This design was run with a modified .lib file in place of the original IHP SG13G2 PDK's. Gate delays, capacitances and power were changed (see the excerpt below), so these are not the results of the original IHP SG13G2. The PDK's .lef, .gds and wire RC files are unchanged.

## src/rtl/fc_layer_ctrl.sv

```systemverilog
// fc_layer_ctrl: sequencer for one fully-connected layer.
// Walks every output neuron of the layer. For each neuron it clears the
// accumulator, streams the IN weight/input addresses, and adds the bias.
// It then presents the result over a valid/ready handshake. After the last
// neuron is accepted it pulses yumi_o once, which releases the input bank.
module fc_layer_ctrl #(
  parameter int INPUT_LAYER_HEIGHT  = 4,
  parameter int OUTPUT_LAYER_HEIGHT = 3,
  localparam int IW = $clog2(INPUT_LAYER_HEIGHT),
  localparam int WW = $clog2(INPUT_LAYER_HEIGHT * OUTPUT_LAYER_HEIGHT),
  localparam int NW = (OUTPUT_LAYER_HEIGHT > 1) ? $clog2(OUTPUT_LAYER_HEIGHT) : 1
) (
  input  logic          clk_i,
  input  logic          reset_i,
  input  logic          valid_i,
  output logic          yumi_o,
  output logic [IW-1:0] in_addr_o,
  output logic [WW-1:0] weight_addr_o,
  output logic [NW-1:0] bias_addr_o,
  output logic          mac_clear_o,
  output logic          mac_en_o,
  output logic          bias_en_o,
  output logic [NW-1:0] neuron_o,
  output logic          valid_o,
  input  logic          ready_i,
  output logic          last_o
);

  typedef enum logic [2:0] {
    S_IDLE    = 3'd0,
    S_CLEAR   = 3'd1,
    S_MAC     = 3'd2,
    S_BIAS    = 3'd3,
    S_WAIT    = 3'd4,
    S_OUT     = 3'd5,
    S_RELEASE = 3'd6
  } state_t;

  // Terminal counts: counters wrap on explicit compare, so non-power-of-2
  // sizes never produce out-of-range addresses.
  localparam logic [IW-1:0] K_LAST = IW'(INPUT_LAYER_HEIGHT - 1);
  localparam logic [NW-1:0] N_LAST = NW'(OUTPUT_LAYER_HEIGHT - 1);
  localparam logic [WW-1:0] W_STEP = WW'(INPUT_LAYER_HEIGHT);

  state_t        state_q, state_d;
  logic [NW-1:0] n_q, n_d;
  logic [IW-1:0] k_q, k_d;
  // Running n*IN, so the weight address needs only an adder, not a multiplier.
  logic [WW-1:0] wbase_q, wbase_d;
  logic          mac_en_q;

  // State and counter registers. mac_en_q is MAC state delayed by one
  // cycle, which matches the 1-cycle read latency of the memories.
  always_ff @(posedge clk_i) begin
    if (reset_i) begin
      state_q  <= S_IDLE;
      n_q      <= '0;
      k_q      <= '0;
      wbase_q  <= '0;
      mac_en_q <= 1'b0;
    end else begin
      state_q  <= state_d;
      n_q      <= n_d;
      k_q      <= k_d;
      wbase_q  <= wbase_d;
      mac_en_q <= (state_q == S_MAC);
    end
  end

  // Next-state and counter update logic.
  always_comb begin
    state_d = state_q;
    n_d     = n_q;
    k_d     = k_q;
    wbase_d = wbase_q;
    case (state_q)
      S_IDLE: begin
        if (valid_i) begin
          state_d = S_CLEAR;
          n_d     = '0;
          wbase_d = '0;
        end
      end
      S_CLEAR: begin
        k_d     = '0;
        state_d = S_MAC;
      end
      S_MAC: begin
        if (k_q == K_LAST) begin
          k_d     = '0;
          state_d = S_BIAS;
        end else begin
          k_d = k_q + IW'(1);
        end
      end
      S_BIAS: state_d = S_WAIT;
      S_WAIT: state_d = S_OUT;
      S_OUT: begin
        if (ready_i) begin
          if (n_q == N_LAST) begin
            state_d = S_RELEASE;
          end else begin
            n_d     = n_q + NW'(1);
            wbase_d = wbase_q + W_STEP;
            state_d = S_CLEAR;
          end
        end
      end
      S_RELEASE: begin
        // Return to idle with the neuron index parked at zero.
        state_d = S_IDLE;
        n_d     = '0;
        wbase_d = '0;
      end
      default: begin
        state_d = S_IDLE;
        n_d     = '0;
        k_d     = '0;
        wbase_d = '0;
      end
    endcase
  end

  // Output decode from registered state only; ready_i/valid_i never reach outputs.
  always_comb begin
    yumi_o        = 1'b0;
    in_addr_o     = '0;
    weight_addr_o = '0;
    bias_addr_o   = '0;
    mac_clear_o   = 1'b0;
    bias_en_o     = 1'b0;
    valid_o       = 1'b0;
    last_o        = 1'b0;
    neuron_o      = n_q;
    mac_en_o      = mac_en_q;
    case (state_q)
      S_CLEAR: mac_clear_o = 1'b1;
      S_MAC: begin
        in_addr_o     = k_q;
        weight_addr_o = wbase_q + WW'(k_q);
      end
      S_BIAS: bias_addr_o = n_q;
      S_WAIT: bias_en_o = 1'b1;
      S_OUT: begin
        valid_o = 1'b1;
        last_o  = (n_q == N_LAST);
      end
      S_RELEASE: yumi_o = 1'b1;
      default: begin
      end
    endcase
  end

endmodule

```

## config.mk

```make
export PLATFORM = ihp-sg13g2
export DESIGN_NAME = fc_layer_ctrl
export DESIGN_NICKNAME = d
export VERILOG_FILES = /design/src/rtl/fc_layer_ctrl.sv
export SDC_FILE = /design/constraint.sdc
export NUM_CORES = 1
export LEC_CHECK = 0
export ABC_AREA = 0
export BUFFER_PORTS_ARGS = -buffer_cell sg13g2_buf_2
export CAP_MARGIN = 20
export CORE_AREA = 18 18 81 84
export CTS_BUF_LIST = sg13g2_buf_16
export DETAILED_ROUTE_END_ITERATION = 6
export DIE_AREA = 0 0 99 102
export LIB_FILES = /design/modified/sg13g2_stdcell_typ_1p20V_25C.lib
export SYNTH_ARGS = -nofsm -noshare
export SYNTH_HDL_FRONTEND = slang
export SYNTH_SLANG_ARGS = --single-unit
```

## constraint.sdc

```tcl
create_clock -name clk_i -period 0.8 [get_ports clk_i]
set_input_delay 0.08 -clock clk_i [delete_from_list [all_inputs] [get_ports clk_i]]
set_output_delay 0.08 -clock clk_i [all_outputs]
set_load 0.02 [all_outputs]
```

## ihp-sg13g2_excerpts/config.mk

```make
# Excerpt of ihp-sg13g2/config.mk
# The design's config.mk overrides what is set with ?=.
export DONT_USE_CELLS += \
sg13g2_lgcp_1 \
sg13g2_sighold \
sg13g2_slgcp_1 \
sg13g2_dfrbp_2
export CORE_MARGIN ?= 17.5
export PLACE_DENSITY ?= 0.65
export MIN_ROUTING_LAYER    ?= Metal2
export MAX_ROUTING_LAYER    ?= Metal5
```

## ihp-sg13g2_excerpts/tech.lef

```lef
# Excerpt of ihp-sg13g2/lef/sg13g2_tech.lef
LAYER Metal1
  TYPE ROUTING ;
  DIRECTION HORIZONTAL ;
  PITCH 0.42 ;
  WIDTH 0.16 ;
END Metal1
LAYER Metal2
  TYPE ROUTING ;
  DIRECTION VERTICAL ;
  PITCH 0.48 ;
  WIDTH 0.20 ;
END Metal2
LAYER Metal3
  TYPE ROUTING ;
  DIRECTION HORIZONTAL ;
  PITCH 0.42 ;
  WIDTH 0.20 ;
END Metal3
LAYER Metal4
  TYPE ROUTING ;
  DIRECTION VERTICAL ;
  PITCH 0.48 ;
  WIDTH 0.20 ;
END Metal4
LAYER Metal5
  TYPE ROUTING ;
  DIRECTION HORIZONTAL ;
  PITCH 0.42 ;
  WIDTH 0.20 ;
END Metal5
# Excerpt of ihp-sg13g2/lef/sg13g2_stdcell.lef
SITE CoreSite
  CLASS CORE ;
  SIZE 0.48 BY 3.78 ;
END CoreSite
```

## ihp-sg13g2_excerpts/setRC.tcl

```tcl
# Excerpt of ihp-sg13g2/setRC.tcl
# kohm/um and pF/um, for estimates until the routed wires are extracted.
set_layer_rc -layer Metal2 -resistance 2.53519E-03 -capacitance 1.69121E-04
set_layer_rc -layer Metal3 -resistance 1.54329E-03 -capacitance 1.82832E-04
set_layer_rc -layer Metal4 -resistance 6.31424E-04 -capacitance 1.66454E-04
set_layer_rc -layer Metal5 -resistance 6.84051E-04 -capacitance 8.57431E-05
set_wire_rc -signal -resistance 2.07259E-03 -capacitance 1.73072E-04
set_wire_rc -clock -resistance 2.48603E-03 -capacitance 1.44812E-04
```

## ihp-sg13g2_excerpts/modified/cells.lib

```liberty
/* Modified .lib (not the original IHP SG13G2 values) */
/* An excerpt, not the whole library; the values are the modified ones that the flow read. It holds,
   for a selection of cell families, the type with the most instances after synthesis of run 1. Some
   cells of the worst setup path after synthesis of run 1 are included. Some of that path's arcs
   have their delay table, with only the index points near the path's slews and loads. Further
   tables are examples, with their first few index points only. Other cells, attributes and tables
   are omitted. */
/* /design/modified/sg13g2_stdcell_typ_1p20V_25C.lib (modified) */
library (sg13g2_stdcell_typ_1p20V_25C) {
  delay_model : table_lookup;
  capacitive_load_unit (1,pf);
  leakage_power_unit : "1pW";
  time_unit : "1ns";
  voltage_unit : "1V";
  nom_voltage : 1.2;
  power_lut_template (POWER_7x7ds1) {
    variable_1 : input_transition_time;
    variable_2 : total_output_net_capacitance;
  }
  lu_table_template (TIMING_DELAY_7x7ds1) {
    variable_1 : input_net_transition;
    variable_2 : total_output_net_capacitance;
  }
  power_lut_template (passive_POWER_7x1ds1) {
    variable_1 : input_transition_time;
  }
  cell (sg13g2_a21oi_1) {
    area : 9.072;
    cell_leakage_power : 145.386;
    pin (Y) {
      direction : "output";
      function : "!((A1*A2)+B1)";
      timing () {
        related_pin : "A1";
        timing_sense : negative_unate;
        timing_type : combinational;
        cell_rise (TIMING_DELAY_7x7ds1) {
          index_1 ("0.0186, 0.0966");
          index_2 ("0.001, 0.0234, 0.039");
          values ( \
            "0.0384664, 0.146536, 0.220364", \
            "0.0595712, 0.173153, 0.247328" \
          );
        }
      }
      internal_power () {
        related_pin : "B1";
        rise_power (POWER_7x7ds1) {
          index_1 ("0.0186, 0.0966, 0.174");
          index_2 ("0.001, 0.0234");
          values ( \
            "0.00165358, 0.00198351", \
            "0.00160976, 0.00180001", \
            "0.00172331, 0.00174356" \
          );
        }
      }
    }
    pin (A1) {
      direction : "input";
      capacitance : 0.00244128;
      rise_capacitance : 0.0024186;
      fall_capacitance : 0.00246396;
    }
    pin (A2) {
      direction : "input";
      capacitance : 0.00247009;
      rise_capacitance : 0.00250761;
      fall_capacitance : 0.00243256;
    }
    pin (B1) {
      direction : "input";
      capacitance : 0.00233141;
      rise_capacitance : 0.00238853;
      fall_capacitance : 0.00227431;
    }
  }
  cell (sg13g2_and2_1) {
    area : 9.072;
    cell_leakage_power : 315.127;
    pin (X) {
      direction : "output";
      function : "(A*B)";
      timing () {
        related_pin : "B";
        timing_sense : positive_unate;
        timing_type : combinational;
        cell_rise (TIMING_DELAY_7x7ds1) {
          index_1 ("0.0186, 0.0966");
          index_2 ("0.001, 0.0234, 0.039");
          values ( \
            "0.0609434, 0.120148, 0.157635", \
            "0.0875325, 0.147416, 0.184952" \
          );
        }
      }
    }
    pin (A) {
      direction : "input";
      capacitance : 0.0021866;
      rise_capacitance : 0.00218816;
      fall_capacitance : 0.00218504;
    }
    pin (B) {
      direction : "input";
      capacitance : 0.00218106;
      rise_capacitance : 0.00222697;
      fall_capacitance : 0.00213516;
    }
  }
  cell (sg13g2_buf_1) {
    area : 7.2576;
    pin (X) {
      direction : "output";
      function : "A";
      timing () {
        related_pin : "A";
        timing_sense : positive_unate;
        timing_type : combinational;
        cell_rise (TIMING_DELAY_7x7ds1) {
          index_1 ("0.0186, 0.0966");
          index_2 ("0.001, 0.0234");
          values ( \
            "0.055665, 0.129153", \
            "0.0929312, 0.167135" \
          );
        }
      }
    }
    pin (A) {
      direction : "input";
      capacitance : 0.00201442;
      rise_capacitance : 0.00204053;
      fall_capacitance : 0.0019883;
    }
  }
  cell (sg13g2_buf_8) {
    area : 23.5872;
    cell_leakage_power : 1136.01;
    pin (X) {
      direction : "output";
      function : "A";
      timing () {
        related_pin : "A";
        timing_sense : positive_unate;
        timing_type : combinational;
        cell_rise (TIMING_DELAY_7x7ds1) {
          index_1 ("0.0186, 0.0966, 0.174");
          index_2 ("0.001, 0.1872");
          values ( \
            "0.0625748, 0.144156", \
            "0.10492, 0.187818", \
            "0.132469, 0.217567" \
          );
        }
        cell_fall (TIMING_DELAY_7x7ds1) {
          index_1 ("0.0186, 0.0966");
          index_2 ("0.001, 0.1872");
          values ( \
            "0.0706057, 0.144014", \
            "0.112222, 0.186985" \
          );
        }
      }
    }
    pin (A) {
      direction : "input";
      capacitance : 0.00762354;
      rise_capacitance : 0.00775088;
      fall_capacitance : 0.00749622;
    }
  }
  cell (sg13g2_dfrbpq_1) {
    area : 48.9888;
    cell_leakage_power : 617.724;
    pin (Q) {
      direction : "output";
      function : "IQ";
      timing () {
        related_pin : "CLK";
        timing_sense : non_unate;
        timing_type : rising_edge;
        cell_fall (TIMING_DELAY_7x7ds1) {
          index_1 ("0.0186, 0.0966");
          index_2 ("0.001, 0.0234");
          values ( \
            "0.146571, 0.198662", \
            "0.182299, 0.23451" \
          );
        }
      }
    }
    pin (CLK) {
      direction : "input";
      capacitance : 0.00312974;
      rise_capacitance : 0.00335537;
      fall_capacitance : 0.0028665;
      internal_power () {
        rise_power (passive_POWER_7x1ds1) {
          index_1 ("0.0186, 0.0966");
          values ( \
            "0.00938978, 0.00906142" \
          );
        }
      }
    }
    pin (D) {
      direction : "input";
      capacitance : 0.00160417;
      rise_capacitance : 0.00159277;
      fall_capacitance : 0.00161558;
    }
    pin (RESET_B) {
      direction : "input";
      capacitance : 0.00574793;
      rise_capacitance : 0.00575915;
      fall_capacitance : 0.00573857;
    }
    ff (IQ,IQN) {
      clear : "RESET_B'";
      clocked_on : "CLK";
      next_state : "D";
    }
  }
  cell (sg13g2_inv_1) {
    area : 5.4432;
    cell_leakage_power : 104.585;
    pin (Y) {
      direction : "output";
      function : "!(A)";
      timing () {
        related_pin : "A";
        timing_sense : negative_unate;
        timing_type : combinational;
        cell_rise (TIMING_DELAY_7x7ds1) {
          index_1 ("0.0186, 0.0966");
          index_2 ("0.001, 0.0234");
          values ( \
            "0.0158348, 0.0653706", \
            "0.0306717, 0.0980818" \
          );
        }
      }
    }
    pin (A) {
      direction : "input";
      capacitance : 0.0025807;
      rise_capacitance : 0.00262728;
      fall_capacitance : 0.00253414;
    }
  }
  cell (sg13g2_nand2b_1) {
    area : 9.072;
    cell_leakage_power : 160.772;
    pin (Y) {
      direction : "output";
      function : "!(!A_N*B)";
      timing () {
        related_pin : "A_N";
        timing_sense : positive_unate;
        timing_type : combinational;
        cell_rise (TIMING_DELAY_7x7ds1) {
          index_1 ("0.0186, 0.0966");
          index_2 ("0.001, 0.0234, 0.039");
          values ( \
            "0.0421928, 0.095226, 0.130478", \
            "0.0692073, 0.122703, 0.158106" \
          );
        }
      }
    }
    pin (A_N) {
      direction : "input";
      capacitance : 0.00213007;
      rise_capacitance : 0.00215849;
      fall_capacitance : 0.00210165;
    }
    pin (B) {
      direction : "input";
      capacitance : 0.0028741;
      rise_capacitance : 0.00298652;
      fall_capacitance : 0.00276169;
    }
  }
  cell (sg13g2_nor2_1) {
    area : 7.2576;
    cell_leakage_power : 144.287;
    pin (Y) {
      direction : "output";
      function : "!(A+B)";
    }
    pin (A) {
      direction : "input";
      capacitance : 0.00246295;
      rise_capacitance : 0.00243987;
      fall_capacitance : 0.00248604;
    }
    pin (B) {
      direction : "input";
      capacitance : 0.00236444;
      rise_capacitance : 0.00242414;
      fall_capacitance : 0.00230473;
    }
  }
  cell (sg13g2_nor2_2) {
    area : 10.8864;
    pin (Y) {
      direction : "output";
      function : "!(A+B)";
      timing () {
        related_pin : "A";
        timing_sense : negative_unate;
        timing_type : combinational;
        cell_rise (TIMING_DELAY_7x7ds1) {
          index_1 ("0.0186, 0.0966");
          index_2 ("0.001, 0.0234, 0.039");
          values ( \
            "0.0232428, 0.0626598, 0.0894204", \
            "0.0370096, 0.0807698, 0.108" \
          );
        }
      }
    }
    pin (A) {
      direction : "input";
      capacitance : 0.00470069;
      rise_capacitance : 0.00466366;
      fall_capacitance : 0.00473772;
    }
    pin (B) {
      direction : "input";
      capacitance : 0.0045395;
      rise_capacitance : 0.00465841;
      fall_capacitance : 0.00442058;
    }
  }
  cell (sg13g2_o21ai_1) {
    area : 9.072;
    cell_leakage_power : 206.423;
    pin (Y) {
      direction : "output";
      function : "!((A1+A2)*B1)";
      timing () {
        related_pin : "A1";
        timing_sense : negative_unate;
        timing_type : combinational;
        cell_rise (TIMING_DELAY_7x7ds1) {
          index_1 ("0.0186, 0.0966");
          index_2 ("0.001, 0.0234");
          values ( \
            "0.0588205, 0.196792", \
            "0.0839065, 0.225308" \
          );
        }
      }
      internal_power () {
        related_pin : "B1";
        rise_power (POWER_7x7ds1) {
          index_1 ("0.0186, 0.0966, 0.174");
          index_2 ("0.001, 0.0234, 0.039");
          values ( \
            "0.00208863, 0.002722, 0.0027126", \
            "0.00189948, 0.00243091, 0.00247898", \
            "0.00208235, 0.00225251, 0.00242068" \
          );
        }
      }
    }
    pin (A1) {
      direction : "input";
      capacitance : 0.00414701;
      rise_capacitance : 0.00426094;
      fall_capacitance : 0.00403307;
    }
    pin (A2) {
      direction : "input";
      capacitance : 0.00410894;
      rise_capacitance : 0.00433887;
      fall_capacitance : 0.003879;
    }
    pin (B1) {
      direction : "input";
      capacitance : 0.00394784;
      rise_capacitance : 0.00405853;
      fall_capacitance : 0.00383716;
    }
  }
  cell (sg13g2_or3_1) {
    area : 12.7008;
    cell_leakage_power : 207.269;
    pin (X) {
      direction : "output";
      function : "(A+B+C)";
      timing () {
        related_pin : "A";
        timing_sense : positive_unate;
        timing_type : combinational;
        cell_rise (TIMING_DELAY_7x7ds1) {
          index_1 ("0.0186, 0.0966, 0.174");
          index_2 ("0.001, 0.0234");
          values ( \
            "0.045835, 0.0938599", \
            "0.0748638, 0.123169", \
            "0.0945997, 0.14368" \
          );
        }
      }
    }
    pin (A) {
      direction : "input";
      capacitance : 0.00236075;
      rise_capacitance : 0.00237038;
      fall_capacitance : 0.00235113;
    }
    pin (B) {
      direction : "input";
      capacitance : 0.00230014;
      rise_capacitance : 0.00233359;
      fall_capacitance : 0.0022667;
    }
    pin (C) {
      direction : "input";
      capacitance : 0.0021868;
      rise_capacitance : 0.00227444;
      fall_capacitance : 0.00209917;
    }
  }
  cell (sg13g2_tiehi) {
    area : 7.2576;
    cell_leakage_power : 114.39;
    pin (L_HI) {
      direction : "output";
      function : "1";
    }
  }
}
```

(results with the modified .lib)
Yosys cells after proc, flatten, opt, wreduce, memory -nomap -nowiden:

Index checks and enable logic that the tools add are counted.

* register bits: 12
* input bits: 4
* word-level logic and storage cells: 50

* equality and inequality tests: 12
* add/subtract/negate cells: 4
* bitwise operators: 1
* multiplexer cells: 23
* reduce and logical (&&, ||, !) cells: 5

Operators by type and width (count)
* case mux 3 bit (6 select lines): 1
* two-way mux 4 bit: 4
* two-way mux 2 bit: 6
* two-way mux 3 bit: 4
* case mux 4 bit (3 select lines): 1
* == test 3 bit (second input constant): 3
* == test 3 x 2 -> 1 bit (second input constant): 2
* inequality test 2 bit (second input constant): 3
* case mux 2 bit (3 select lines): 1
* two-way mux 1 bit: 5
* OR reduction 5 bit: 1
* adder 2 x 1 -> 2 bit (second input constant): 2
* adder 4 x 2 -> 4 bit: 1
* adder 4 x 3 -> 4 bit (second input constant): 1
* == test 2 bit (second input constant): 2
* case mux 2 bit (2 select lines): 1
* AND reduction 4 bit: 1
* OR reduction 4 bit: 1
* == test 3 x 1 -> 1 bit (second input constant): 1
* zero test 3 bit: 1
* AND reduction 3 bit: 1
* inequality test 2 x 1 -> 1 bit (second input constant): 1
* NOT 1 bit: 1

Logic depth before layout (Yosys ltp):

Gate-level depths: netlist of run 1.

* word-level depth: 4
* depth in mapped cells: 6
* mapped depth without buffers: 4

Worst setup path after synthesis of run 1:

Ideal clock, no wire load.

* kind: register to output
* start: register state_q[0]
* end: output weight_addr_o[0]
* path buffers: 3
* data required time: 720 ps
* arrival: 716 ps
* cell stages (with the launch flop): 7
* slack: 4 ps
* path through: dfrbpq_1 -> buf_8 -> nor2_2 -> and2_1 -> buf_8 -> and2_1 -> buf_1

* longest elaborated chain between the ends: 2

Ends and longest elaborated chain
* start, declared: RTL line 45 `state_t state_q, state_d;`
* start signal, assigned: RTL line 62 `state_q <= state_d;`
* == test 3 x 2 -> 1 bit: RTL line 136 `case (state_q)`
* two-way mux 4 bit: RTL line 136
* end, declared: RTL line 18 `output logic [WW-1:0] weight_addr_o,`

Every way passes these cells.

Worst setup path in the final report of run 1:

* start: register state_q[0]
* end: output in_addr_o[0]

* longest elaborated chain between the ends: 2

Ends and longest elaborated chain
* == test 3 x 2 -> 1 bit: RTL line 136
* two-way mux 2 bit: RTL line 136
* end, declared: RTL line 17 `output logic [IW-1:0] in_addr_o,`

Every way passes these cells.

The excerpt's cells in the synthesized netlist of run 1:

Cells by type
* a21oi_1: count 11, area of all instances 99.8 sq um
* o21ai_1: count 11, area of all instances 99.8 sq um
* dfrbpq_1: count 10, area of all instances 489.9 sq um
* and2_1: count 10, area of all instances 90.7 sq um
* nor2_1: count 7, area of all instances 50.8 sq um
* nand2b_1: count 5, area of all instances 45.4 sq um
* buf_8: count 4, area of all instances 94.3 sq um
* inv_1: count 3, area of all instances 16.3 sq um
* or3_1: count 1, area of all instances 12.7 sq um
* nor2_2: count 1, area of all instances 10.9 sq um
* buf_1: count 1, area of all instances 7.3 sq um
* tiehi: count 1, area of all instances 7.3 sq um
* other types (12): count 31, area of all instances 312.1 sq um
* all cells: count 96, area of all instances 1337.2 sq um

Cell delays on the worst setup path before layout of run 1:

Ideal clock, no wire load.

* kind: register to output
* clock arrival at the launching flip-flop: 0.0000 ns

Arc by arc
* dfrbpq_1: arc CLK to Q, edges rise to fall, input transition 0.0000 ns, fanout 1, load capacitance 0.0075 pF, cell delay 0.1532 ns, arrival at the output 0.1532 ns
* buf_8: arc A to X, edges fall to fall, input transition 0.0315 ns, fanout 9, load capacitance 0.0297 pF, cell delay 0.0888 ns, arrival at the output 0.2420 ns
* nor2_2: arc A to Y, edges fall to rise, input transition 0.0303 ns, fanout 3, load capacitance 0.0074 pF, cell delay 0.0368 ns, arrival at the output 0.2788 ns
* and2_1: arc B to X, edges rise to rise, input transition 0.0323 ns, fanout 1, load capacitance 0.0078 pF, cell delay 0.0835 ns, arrival at the output 0.3623 ns
* buf_8: arc A to X, edges rise to rise, input transition 0.0394 ns, fanout 9, load capacitance 0.0217 pF, cell delay 0.0829 ns, arrival at the output 0.4452 ns
* and2_1: arc B to X, edges rise to rise, input transition 0.0283 ns, fanout 2, load capacitance 0.0220 pF, cell delay 0.1199 ns, arrival at the output 0.5651 ns
* buf_1: arc A to X, edges rise to rise, input transition 0.0864 ns, fanout 1, load capacitance 0.0200 pF, cell delay 0.1509 ns, arrival at the output 0.7161 ns

* arrival: 0.7161 ns
* data required time: 0.7200 ns
* slack: 0.0039 ns

(results with the modified .lib)
==> results of run 1 <==
-- logic make-up (layout without fill, tap and decap cells) --
family	Yosys count	after routing	synth area share, %
and+or+nand+nor	51	51	35.0
AOI/OAI and AO/OA	25	25	17.9
DFF	10	10	36.6
other	1	10	0.543
buffers and inverters	9	41	9.91
-- per-stage QoR --
step                      instances  total power, mW  TNS, ns  setup WS, ns
after global routing            137             1.91   -0.426       -0.0659
after CTS                       132             1.77  -0.0563       -0.0220
after detailed placement        126             1.04        0        0.0719
after global placement          126             1.04        0        0.0766
final                           137             1.82  -0.0377       -0.0181
after floorplan                 105            0.996        0       0.00393
-- synth_stat cells --
library cell / count
sg13g2_a21oi_1: 11
sg13g2_o21ai_1: 11
sg13g2_dfrbpq_1: 10
sg13g2_and3_1: 1
sg13g2_and2_1: 10
sg13g2_nor2_1: 7
sg13g2_buf_4: 1
sg13g2_nand2b_1: 5
sg13g2_nor3_1: 6
sg13g2_nand4_1: 2
sg13g2_buf_1: 1
sg13g2_nand3b_1: 2
sg13g2_or3_1: 1
sg13g2_nand2_1: 5
sg13g2_nor2b_1: 6
sg13g2_tiehi: 1
sg13g2_a21o_1: 2
sg13g2_inv_1: 3
sg13g2_nor4_1: 1
sg13g2_nor2_2: 1
sg13g2_nand3_1: 3
sg13g2_nand2b_2: 1
sg13g2_buf_8: 4
sg13g2_a221oi_1: 1
-- worst max path at each step --
stage | endpoint | depth (start not counted) | startpoint
after CTS | in_addr_o[0] | 5 | state_q[0]
after detailed placement | k_q[1] | 5 | state_q[1]
after global routing | in_addr_o[0] | 5 | state_q[0]
after floorplan | weight_addr_o[0] | 6 | state_q[0]
after global placement | k_q[1] | 5 | state_q[1]
final | in_addr_o[0] | 5 | state_q[0]
-- power by group through the flow --
stage | Clock (mW) | Sequential, mW | Combinational [mW]
detailed placement | 0 | 0.670 | 0.373
global placement | 0 | 0.668 | 0.374
CTS | 0.689 | 0.672 | 0.411
global route | 0.707 | 0.680 | 0.525
finish | 0.677 | 0.674 | 0.473
floorplan | 0 | 0.661 | 0.336
-- area by class of cell --
type	count	area share, %
multi-input cells	76	37.7
flip-flops and latches	10	26.0
repair buffers	35	24.4
clock buffers	3	7.16
tie cells	10	3.82
inverters	3	0.859
-- state kept, by name, indices dropped and copies added (netlist names) --
name and cells:
wbase_q 2, k_q 2, neuron_o 2, mac_en_o 1, state_q 3
-- worst max-delay path, cell delays in order (launching register included) --
cell	delay, ns
sg13g2_dfrbpq_2	0.20
sg13g2_nor2_2	0.04
sg13g2_and2_2	0.10
sg13g2_buf_8	0.09
sg13g2_and2_2	0.10
sg13g2_buf_8	0.09
-- metal layers --
| layer | share of wire [%] | global-route usage (%) | wire length (microns) | vias to the layer above |
|---|---|---|---|---|
| Metal3 | 43 | 5.87 | 1190 | 8 |
| Metal4 | 0.75 | 0 | 21 | 0 |
| Metal2 | 56 | 10.1 | 1570 | 339 |
| Metal5 | 0 | 0 | 0 | - |
| Metal1 | - | - | - | 407 |
-- timing repair --
action                     4_1_cts  5_1_grt
pin swaps                        1        0
hold buffers                     0        0
setup buffers                    3        5
setup endpoints to repair       10       18
resized for setup               15        6
==> impl_table.tex, run 1 <==
\begin{tabular}{lr}
\hline
Metric & Value \\
\hline
\multicolumn{2}{l}{\textbf{Timing}} \\
Setup-failing EPs final & 3 \\
Number of max-fanout violations in the final report & 0 \\
Final hold violation count & 0 \\
Final period utilization & 102\% \\
Post-route worst setup slack & -0.0181 ns \\
Setup repair after global routing missed its margin & true \\
Maximum clock skew at final layout & 0.000222 ns \\
Worst Hold Slack & between 0.1 and 0.15 ns \\
Achievable Freq & about 1.2 GHz \\
Headroom to the max-slew limit & 95.1\% \\
Tightest Pin Transition & roughly 0.12 ns \\
Minimum period implied by the final worst setup slack & 0.818 ns \\
Final Max Slew Viols & 0 \\
\multicolumn{2}{l}{\textbf{Synthesis}} \\
Post-synthesis cell type with the largest combined area & sg13g2\_dfrbpq\_1 \\
Number of flip-flops and latches in the synthesized netlist & 10 \\
Share of synthesized area occupied by flip-flops and latches & a little over a third \\
Count of synthesis-stage warnings from yosys & 1 \\
Distinct cell type count after synthesis & 24 \\
Post-synthesis instance area & $\sim$1300 sq um \\
Main area contributors after synthesis & sg13g2\_dfrbpq\_1 37\%, sg13g2\_a21oi\_1 7.5\%, sg13g2\_o21ai\_1 7.5\% \\
Cells after Synth & 96 \\
Portion of synthesized cell area occupied by the leading cell type & 36.6\% \\
Avg Inst Size Synth & 13.9 sq um \\
\multicolumn{2}{l}{\textbf{GRT}} \\
Initial antenna violation count & 0 \\
Largest net degree at the start of global routing & 9 \\
Via count of the first global-routing pass & 739 \\
GRT Total Usage & 3.89\% \\
Overflow after GRT & 0 \\
Wire length of the first global-routing pass & 4.40 mm \\
\multicolumn{2}{l}{\textbf{Run status}} \\
Failing checks & setup timing \\
Outcome & complete, but fails checks \\
\multicolumn{2}{l}{\textbf{Floorplan}} \\
Tapcell count & 0 \\
Row count & 17 \\
Placeable core area & around 4000 sq um \\
Initial cell density of the core & 33.3\% \\
Vertical die dimension & 102 microns \\
Width of the die & about 100 microns \\
Count of pins on the block boundary & 20 \\
Total Die Area & $\sim$10000 sq um \\
\multicolumn{2}{l}{\textbf{Pwr}} \\
Power per unit of standard cell area & about 960 nW/um\^{}2 \\
Proportion of power drawn by flip-flops and latches & 37.0\% \\
Switching power share of the total & $\sim$24\% \\
Worst IR Drop VDD & 0.00712 V \\
Fraction of power consumed by combinational cells & 25.9\% \\
Psw & 0.441 mW \\
Clock network fraction of design power & 37.1\% \\
Internal power & 1.38 mW \\
Static Leak & around 270 nW \\
\multicolumn{2}{l}{\textbf{Final layout}} \\
Design area & 1900 sq um \\
Area of all sequential standard cells & between 400 and 500 sq um \\
Combined area of the multi-input logic cells & 717 sq um \\
\# nets final & 143 \\
Top library cells by usage in the layout, fill and taps aside & 13 x sg13g2\_buf\_2, 11 x sg13g2\_a21oi\_1, 11 x sg13g2\_o21ai\_1, 11 x sg13g2\_buf\_8 \\
Area added between synthesis and finish & 42.2\% \\
Number of fillers in the final layout & 255 \\
End-of-flow core utilization & 47.4\% \\
Share of post-route cells with drive strength above 1 & 27.0\% \\
Commonest non-fill, non-tap cell in the layout & sg13g2\_buf\_2 \\
Final antenna diode count & 0 \\
\multicolumn{2}{l}{\textbf{Critical path}} \\
Data required time at the worst endpoint & between 0.7 and 0.8 ns \\
Capture instance of the worst register-to-register path & neuron\_o[1] \\
Largest fanout on the critical path & 8 \\
Flop-to-flop setup slack & 0.04 ns \\
R2r startpoint & state\_q[2] \\
CP endpoint kind & output port \\
Critical path class & register to output port \\
Startpoint types & register \\
R2R depth & 5 \\
CP arrival & 0.74 ns \\
\multicolumn{2}{l}{\textbf{Min path}} \\
Number of cells traversed by the worst hold path & 2 \\
HP Start & reset\_i \\
Hold/Removal Path Class & primary input to register \\
Min-Delay Endpoint & neuron\_o[0] \\
\multicolumn{2}{l}{\textbf{Placed design}} \\
Placed standard-cell area & $\sim$1500 sq um \\
RD Place Congestion & 0.507 \\
Number of buffer cells added on primary ports & 19 \\
Post-detailed-placement half-perimeter wirelength & between 2 and 2.5 mm \\
\multicolumn{2}{l}{\textbf{Clock network}} \\
CTS Root Buffer Type & sg13g2\_buf\_16 \\
Maximum clock path buffer count & 2 \\
Register clock-pin slew on the reported worst setup and hold paths & 0.02 ns \\
Number of H-tree levels & 1 \\
Clock tree from TritonCTS & done \\
Total CTS buffers & 3 \\
Clock latency of the later-clocked register in the worst-skew pair & 0.13 ns \\
Number of clock sinks & 10 \\
\multicolumn{2}{l}{\textbf{Routing}} \\
First-pass detailed-route iteration total & 4 \\
Via count & between 700 and 800 \\
Vias per Instance & between 5 and 6 \\
WL/cell & 20.3 microns \\
Antenna viol nets, final & 0 \\
Starting DRC count in detailed routing & 61 \\
DR DRC count & 0 \\
DRT Wirelength & 2.79 mm \\
\multicolumn{2}{l}{\textbf{Flow run}} \\
MaxCap Viol Count & 0 \\
\hline
\end{tabular}
(Power assumes the default switching activity.)
==> run 2, diff against run 1 <==
CORE_AREA = 35 35 98 101   (was 18 18 81 84)
DIE_AREA = 0 0 133 136   (was 0 0 99 102)
(results with the modified .lib)
==> impl_table.tex, run 2 (same netlist as run 1, synthesis figures left out) <==
\begin{tabular}{lr}
\hline
Metric & Value \\
\hline
\multicolumn{2}{l}{\textbf{Timing}} \\
Final period utilization & 99.9\% (was 102\%) \\
Minimum period implied by the final worst setup slack & 0.800 ns (was 0.818 ns) \\
Achievable Freq & 1.25 GHz (was 1.22 GHz) \\
Maximum clock skew at final layout & 0.00155 ns (was 0.000222 ns) \\
Setup-failing EPs final & 0 (was 3) \\
Worst Hold Slack & 0.107 ns (was 0.108 ns) \\
Setup TNS & 0 ns (was -0.0377 ns) \\
Tightest Pin Transition & 0.118 ns (was 0.124 ns) \\
Final Max Slew Viols & 0 (unchanged) \\
Setup repair after global routing missed its margin & true (unchanged) \\
Headroom to the max-slew limit & 95.3\% (was 95.1\%) \\
Number of max-fanout violations in the final report & 0 (unchanged) \\
Final hold violation count & 0 (unchanged) \\
\multicolumn{2}{l}{\textbf{Critical path}} \\
Cell at the slowest stage of the critical path & sg13g2\_dfrbpq\_2 (unchanged) \\
Capture instance of the worst register-to-register path & k\_q[1] (was neuron\_o[1]) \\
Critical Path End & bias\_addr\_o[1] (was in\_addr\_o[0]) \\
Highest cell delay on the worst timing path & 0.20 ns (about the same) \\
Data required time at the worst endpoint & 0.72 ns (about the same) \\
Startpoint types & register (unchanged) \\
CP endpoint kind & output port (unchanged) \\
Largest fanout on the critical path & 8 (unchanged) \\
R2r startpoint & state\_q[0] (was state\_q[2]) \\
CP arrival & 0.72 ns (was 0.74 ns) \\
Critical path class & register to output port (unchanged) \\
Flop-to-flop setup slack & 0.04 ns (about the same) \\
Crit path cell chain & nor2b\_2, and2\_2, and2\_1, buf\_8 (was nor2\_2, and2\_2, buf\_8, and2\_2, buf\_8) \\
Launching element of the worst setup path & state\_q[1] (was state\_q[0]) \\
R2R depth & 6 (was 5) \\
\multicolumn{2}{l}{\textbf{Clock network}} \\
Total CTS buffers & 3 (unchanged) \\
Maximum clock path buffer count & 2 (unchanged) \\
CTS Root Buffer Type & sg13g2\_buf\_16 (unchanged) \\
Clock latency of the later-clocked register in the worst-skew pair & 0.14 ns (was 0.13 ns) \\
Register clock-pin slew on the reported worst setup and hold paths & 0.02 ns (about the same) \\
Clock tree from TritonCTS & done (unchanged) \\
Number of hold-repair buffers added at the cts stage & 0 (unchanged) \\
Number of clock sinks & 10 (unchanged) \\
Number of H-tree levels & 1 (unchanged) \\
\multicolumn{2}{l}{\textbf{GRT}} \\
Via count of the first global-routing pass & 761 (was 739) \\
Initial antenna violation count & 0 (unchanged) \\
Overflow after GRT & 0 (unchanged) \\
Wire length of the first global-routing pass & 5.05 mm (was 4.40 mm) \\
GRT Total Usage & 2.53\% (was 3.89\%) \\
Largest net degree at the start of global routing & 9 (unchanged) \\
\multicolumn{2}{l}{\textbf{Floorplan}} \\
Vertical die dimension & 136 microns (was 102 microns) \\
Row count & 16 (was 17) \\
Count of pins on the block boundary & 20 (unchanged) \\
Width of the die & 133 microns (was 99 microns) \\
Tapcell count & 0 (unchanged) \\
Placeable core area & 3800 sq um (was 4010 sq um) \\
Initial cell density of the core & 35.2\% (was 33.3\%) \\
Total Die Area & 18100 sq um (was 10100 sq um) \\
\multicolumn{2}{l}{\textbf{Placed design}} \\
Post-detailed-placement half-perimeter wirelength & 2.60 mm (was 2.09 mm) \\
Number of buffer cells added on primary ports & 19 (unchanged) \\
DP Cell Count & 127 (was 126) \\
RD Place Congestion & 0.499 (was 0.507) \\
\multicolumn{2}{l}{\textbf{Routing}} \\
Vias per Instance & 5.69 (was 5.50) \\
Starting DRC count in detailed routing & 21 (was 61) \\
Antenna viol nets, final & 0 (unchanged) \\
First-pass detailed-route iteration total & 4 (unchanged) \\
WL/cell & 24.3 microns (was 20.3 microns) \\
DRT Wirelength & 3.43 mm (was 2.79 mm) \\
Via count & 802 (was 754) \\
DR DRC count & 0 (unchanged) \\
\multicolumn{2}{l}{\textbf{Final layout}} \\
End-of-flow core utilization & 50.4\% (was 47.4\%) \\
Commonest non-fill, non-tap cell in the layout & sg13g2\_buf\_1 (was sg13g2\_buf\_2) \\
Flip-flop count of the largest register after layout & 3 (unchanged) \\
Final antenna diode count & 0 (unchanged) \\
Largest register by flop count & state\_q (unchanged) \\
Non-filler instance count after layout & 141 (was 137) \\
\# nets final & 147 (was 143) \\
Share of post-route cells with drive strength above 1 & 27.0\% (about the same) \\
Area added between synthesis and finish & 43.3\% (was 42.2\%) \\
Top library cells by usage in the layout, fill and taps aside & 15 x sg13g2\_buf\_1, 14 x sg13g2\_buf\_2, 11 x sg13g2\_a21oi\_1, 11 x sg13g2\_o21ai\_1 (was 13 x sg13g2\_buf\_2, 11 x sg13g2\_a21oi\_1, 11 x sg13g2\_o21ai\_1, 11 x sg13g2\_buf\_8) \\
\multicolumn{2}{l}{\textbf{Min path}} \\
Hold/Removal Path Class & primary input to register (unchanged) \\
HP Start & reset\_i (unchanged) \\
\multicolumn{2}{l}{\textbf{Flow run}} \\
MaxCap Viol Count & 0 (unchanged) \\
\multicolumn{2}{l}{\textbf{Pwr}} \\
Power per unit of standard cell area & 967 nW/um\^{}2 (was 960 nW/um\^{}2) \\
Final total power & 1.85 mW (was 1.82 mW) \\
Worst IR Drop VDD & 0.00723 V (was 0.00712 V) \\
Static Leak & 248 nW (was 275 nW) \\
\multicolumn{2}{l}{\textbf{Run status}} \\
Outcome & finished clean (was complete, but fails checks) \\
\hline
\end{tabular}
==> run 2: changes by cell type in the layout (fill, tap and decap cells not counted), sizes merged <==
| cell | before | now |
|---|---|---|
| buf | 38 | 42 |
==> run 2: how the worst min path moves through the flow <==
| stage | slack [ns] | end | cells after the start |
|---|---|---|---|
| 2_1_floorplan | 0.13 | neuron_o[0] | 1 |
| 3_3_place_gp | 0.24 | neuron_o[0] | 2 |
| 3_5_place_dp | 0.25 | neuron_o[0] | 2 |
| 4_1_cts | 0.1 | neuron_o[0] | 2 |
| 5_1_grt | 0.11 | neuron_o[0] | 2 |
| 6_report | 0.11 | neuron_o[0] | 2 |
==> run 2: layout make-up <==
type / count / area (sq um)
Clock buffer: 3 / 136
Fill cell: 234 / 1890
Inverter: 3 / 16.3
Multi-Input combinational cell: 76 / 724
Sequential cell: 10 / 495
Tie cell: 10 / 72.6
Timing Repair Buffer: 39 / 472
==> run 2: through the flow <==
step / cell area (sq um) / worst slack [ns]
after floorplan: 1400 / 0.00393
after global placement: 1540 / 0.0377
after detailed placement: 1540 / 0.0273
after CTS: 1820 / -0.00249
after global routing: 1920 / -0.0388
final: 1920 / 0.000440
==> run 2: what timing repair did <==
action / 4_1_cts / 5_1_grt
setup buffers: 8 / 4
endpoints found under the setup margin: 12 / 17
gates resized for setup: 12 / 9
pin swaps: 1 / 2
gates cloned: 0 / 0
==> run 2: worst max-delay path, delay by kind of cell (launching register included) <==
family	cells	cell delay, ns
buffers and inverters	1	0.09
AND/OR/NAND/NOR	3	0.30
flip-flops	1	0.20
==> run 2: power breakdown <==
group,switching [mW],internal [mW]
Sequential,0.0450,0.637
Clock,0.172,0.523
Combinational,0.254,0.222
==> run 2: layer usage <==
layer / share of wire, % / GRT usage (%) / routed length, microns / vias to the layer above
Metal4: 2.3 / 0 / 79 / 0
Metal1: - / - / - / 417
Metal5: 0 / 0 / 0 / -
Metal3: 49 / 4.48 / 1690 / 18
Metal2: 48 / 5.81 / 1660 / 367
==> run 3, diff against run 2 <==
MAX_ROUTING_LAYER = Metal4   (was default)
(results with the modified .lib)
==> impl_table.tex, run 3 (same netlist as run 1, synthesis figures left out) <==
\begin{tabular}{lr}
\hline
Metric & Value \\
\hline
\multicolumn{2}{l}{\textbf{Routing}} \\
DR DRC count & 0 (unchanged) \\
DRT Wirelength & 3.42 mm (was 3.43 mm) \\
Vias per Instance & 5.63 (was 5.69) \\
Starting DRC count in detailed routing & 27 (was 21) \\
Via count & 794 (was 802) \\
First-pass detailed-route iteration total & 4 (unchanged) \\
Antenna viol nets, final & 0 (unchanged) \\
WL/cell & 24.3 microns (about the same) \\
\multicolumn{2}{l}{\textbf{Critical path}} \\
Startpoint types & register (unchanged) \\
Launching element of the worst setup path & state\_q[1] (unchanged) \\
Flop-to-flop setup slack & 0.04 ns (about the same) \\
Top delay family on crit path & simple AND/OR/NAND/NOR gates (unchanged) \\
Cell at the slowest stage of the critical path & sg13g2\_dfrbpq\_2 (unchanged) \\
Crit path cell chain & nor2b\_2, and2\_2, and2\_1, buf\_8 (unchanged) \\
R2R depth & 6 (unchanged) \\
Data required time at the worst endpoint & 0.72 ns (about the same) \\
Capture instance of the worst register-to-register path & k\_q[1] (unchanged) \\
CP arrival & 0.72 ns (about the same) \\
Crit path depth & 4 (unchanged) \\
Highest cell delay on the worst timing path & 0.20 ns (about the same) \\
R2r startpoint & state\_q[0] (unchanged) \\
Number of buffers and inverters on the critical path & 1 (unchanged) \\
Critical Path End & bias\_addr\_o[1] (unchanged) \\
Critical path class & register to output port (unchanged) \\
CP endpoint kind & output port (unchanged) \\
Largest fanout on the critical path & 8 (unchanged) \\
\multicolumn{2}{l}{\textbf{GRT}} \\
GRT Total Usage & 3.51\% (was 2.53\%) \\
Overflow after GRT & 0 (unchanged) \\
Wire length of the first global-routing pass & 5.03 mm (was 5.05 mm) \\
Largest net degree at the start of global routing & 9 (unchanged) \\
Via count of the first global-routing pass & 772 (was 761) \\
Initial antenna violation count & 0 (unchanged) \\
\multicolumn{2}{l}{\textbf{Pwr}} \\
Power per unit of standard cell area & 965 nW/um\^{}2 (was 967 nW/um\^{}2) \\
Static Leak & 248 nW (unchanged) \\
Final total power & 1.85 mW (about the same) \\
Worst IR Drop VDD & 0.00726 V (was 0.00723 V) \\
\multicolumn{2}{l}{\textbf{Floorplan}} \\
Width of the die & 133 microns (unchanged) \\
Total Die Area & 18100 sq um (unchanged) \\
Vertical die dimension & 136 microns (unchanged) \\
Placeable core area & 3800 sq um (unchanged) \\
Tapcell count & 0 (unchanged) \\
Count of pins on the block boundary & 20 (unchanged) \\
Row count & 16 (unchanged) \\
Initial cell density of the core & 35.2\% (unchanged) \\
\multicolumn{2}{l}{\textbf{Final layout}} \\
Top library cells by usage in the layout, fill and taps aside & 15 x sg13g2\_buf\_1, 14 x sg13g2\_buf\_2, 11 x sg13g2\_a21oi\_1, 11 x sg13g2\_o21ai\_1 (unchanged) \\
Final antenna diode count & 0 (unchanged) \\
Area added between synthesis and finish & 43.3\% (unchanged) \\
Commonest non-fill, non-tap cell in the layout & sg13g2\_buf\_1 (unchanged) \\
Share of post-route cells with drive strength above 1 & 27.0\% (unchanged) \\
Flip-flop count of the largest register after layout & 3 (unchanged) \\
Largest register by flop count & state\_q (unchanged) \\
\# nets final & 147 (unchanged) \\
End-of-flow core utilization & 50.4\% (unchanged) \\
Design area & 1920 sq um (unchanged) \\
\multicolumn{2}{l}{\textbf{Clock network}} \\
CTS Root Buffer Type & sg13g2\_buf\_16 (unchanged) \\
Number of clock sinks & 10 (unchanged) \\
Clock tree from TritonCTS & done (unchanged) \\
Register clock-pin slew on the reported worst setup and hold paths & 0.02 ns (about the same) \\
Number of hold-repair buffers added at the cts stage & 0 (unchanged) \\
Maximum clock path buffer count & 2 (unchanged) \\
Clock latency of the later-clocked register in the worst-skew pair & 0.14 ns (about the same) \\
Number of H-tree levels & 1 (unchanged) \\
Total CTS buffers & 3 (unchanged) \\
\multicolumn{2}{l}{\textbf{Timing}} \\
Headroom to the max-slew limit & 95.4\% (was 95.3\%) \\
Minimum period implied by the final worst setup slack & 0.797 ns (was 0.800 ns) \\
Final period utilization & 99.7\% (was 99.9\%) \\
Maximum clock skew at final layout & 0.00141 ns (was 0.00155 ns) \\
Post-route worst setup slack & 0.00256 ns (was 0.000440 ns) \\
Setup-failing EPs final & 0 (unchanged) \\
Final hold violation count & 0 (unchanged) \\
Setup repair after global routing missed its margin & true (unchanged) \\
Achievable Freq & 1.25 GHz (about the same) \\
Tightest Pin Transition & 0.115 ns (was 0.118 ns) \\
Final Max Slew Viols & 0 (unchanged) \\
Worst Hold Slack & 0.111 ns (was 0.107 ns) \\
Number of max-fanout violations in the final report & 0 (unchanged) \\
\multicolumn{2}{l}{\textbf{Placed design}} \\
Placed standard-cell area & 1540 sq um (unchanged) \\
RD Place Congestion & 0.618 (was 0.499) \\
Post-detailed-placement half-perimeter wirelength & 2.60 mm (unchanged) \\
Worst Setup Slack post-DPL & 0.0273 ns (unchanged) \\
Number of buffer cells added on primary ports & 19 (unchanged) \\
\multicolumn{2}{l}{\textbf{Min path}} \\
Hold/Removal Path Class & primary input to register (unchanged) \\
\multicolumn{2}{l}{\textbf{Flow run}} \\
MaxCap Viol Count & 0 (unchanged) \\
\multicolumn{2}{l}{\textbf{Run status}} \\
Outcome & finished clean (unchanged) \\
\hline
\end{tabular}
[run 3: cell counts in the layout (fill, tap and decap cells not counted)]
No cell type changed its count.
[run 3: per-stage QoR]
stage / setup TNS [ns] / cells
after floorplan: 0 / 105
after global placement: 0 / 127
after detailed placement: 0 / 127
after CTS: -0.00469 / 138
after global routing: -0.271 / 141
final: 0 / 141
[run 3: how the worst min path moves through the flow]
stage	slack (ns)	end	start	depth (start not counted)
5_1_grt	0.11	neuron_o[0]	reset_i	2
2_1_floorplan	0.13	neuron_o[0]	reset_i	1
3_5_place_dp	0.25	neuron_o[0]	reset_i	2
6_report	0.11	neuron_o[0]	reset_i	2
4_1_cts	0.1	neuron_o[0]	reset_i	2
3_3_place_gp	0.24	neuron_o[0]	reset_i	2
[run 3: worst register-to-register path: cells and delay by family, from the launching register on]
kind                   cells  stage delay (ns)
flip-flops                 1             0.20
AO/OA/AOI/OAI              4             0.25
buffers and inverters      2             0.19
[run 3: cell type report]
| cell class | instances | area (sq um) |
|---|---|---|
| Fill cell | 234 | 1890 |
| Inverter | 3 | 16.3 |
| Tie cell | 10 | 72.6 |
| Clock buffer | 3 | 136 |
| Sequential cell | 10 | 495 |
| Timing Repair Buffer | 39 | 472 |
| Multi-Input combinational cell | 76 | 724 |
[run 3: repair_timing]
item,CTS,global route
resized for setup,12,9
setup buffers,8,4
hold endpoints to repair,0,0
pin swaps,1,2
setup endpoints to repair,12,17
[run 3: per-layer routing]
layer / global-route usage, % / wire (microns)
Metal2: 5.76 / 1700
Metal3: 4.48 / 1680
Metal4: 0 / 36
Metal5: - / 0
[run 3: power by group]
| part | internal, mW | switching (mW) |
|---|---|---|
| sequential | 0.637 | 0.0444 |
| combinational | 0.222 | 0.254 |
| clock | 0.523 | 0.169 |
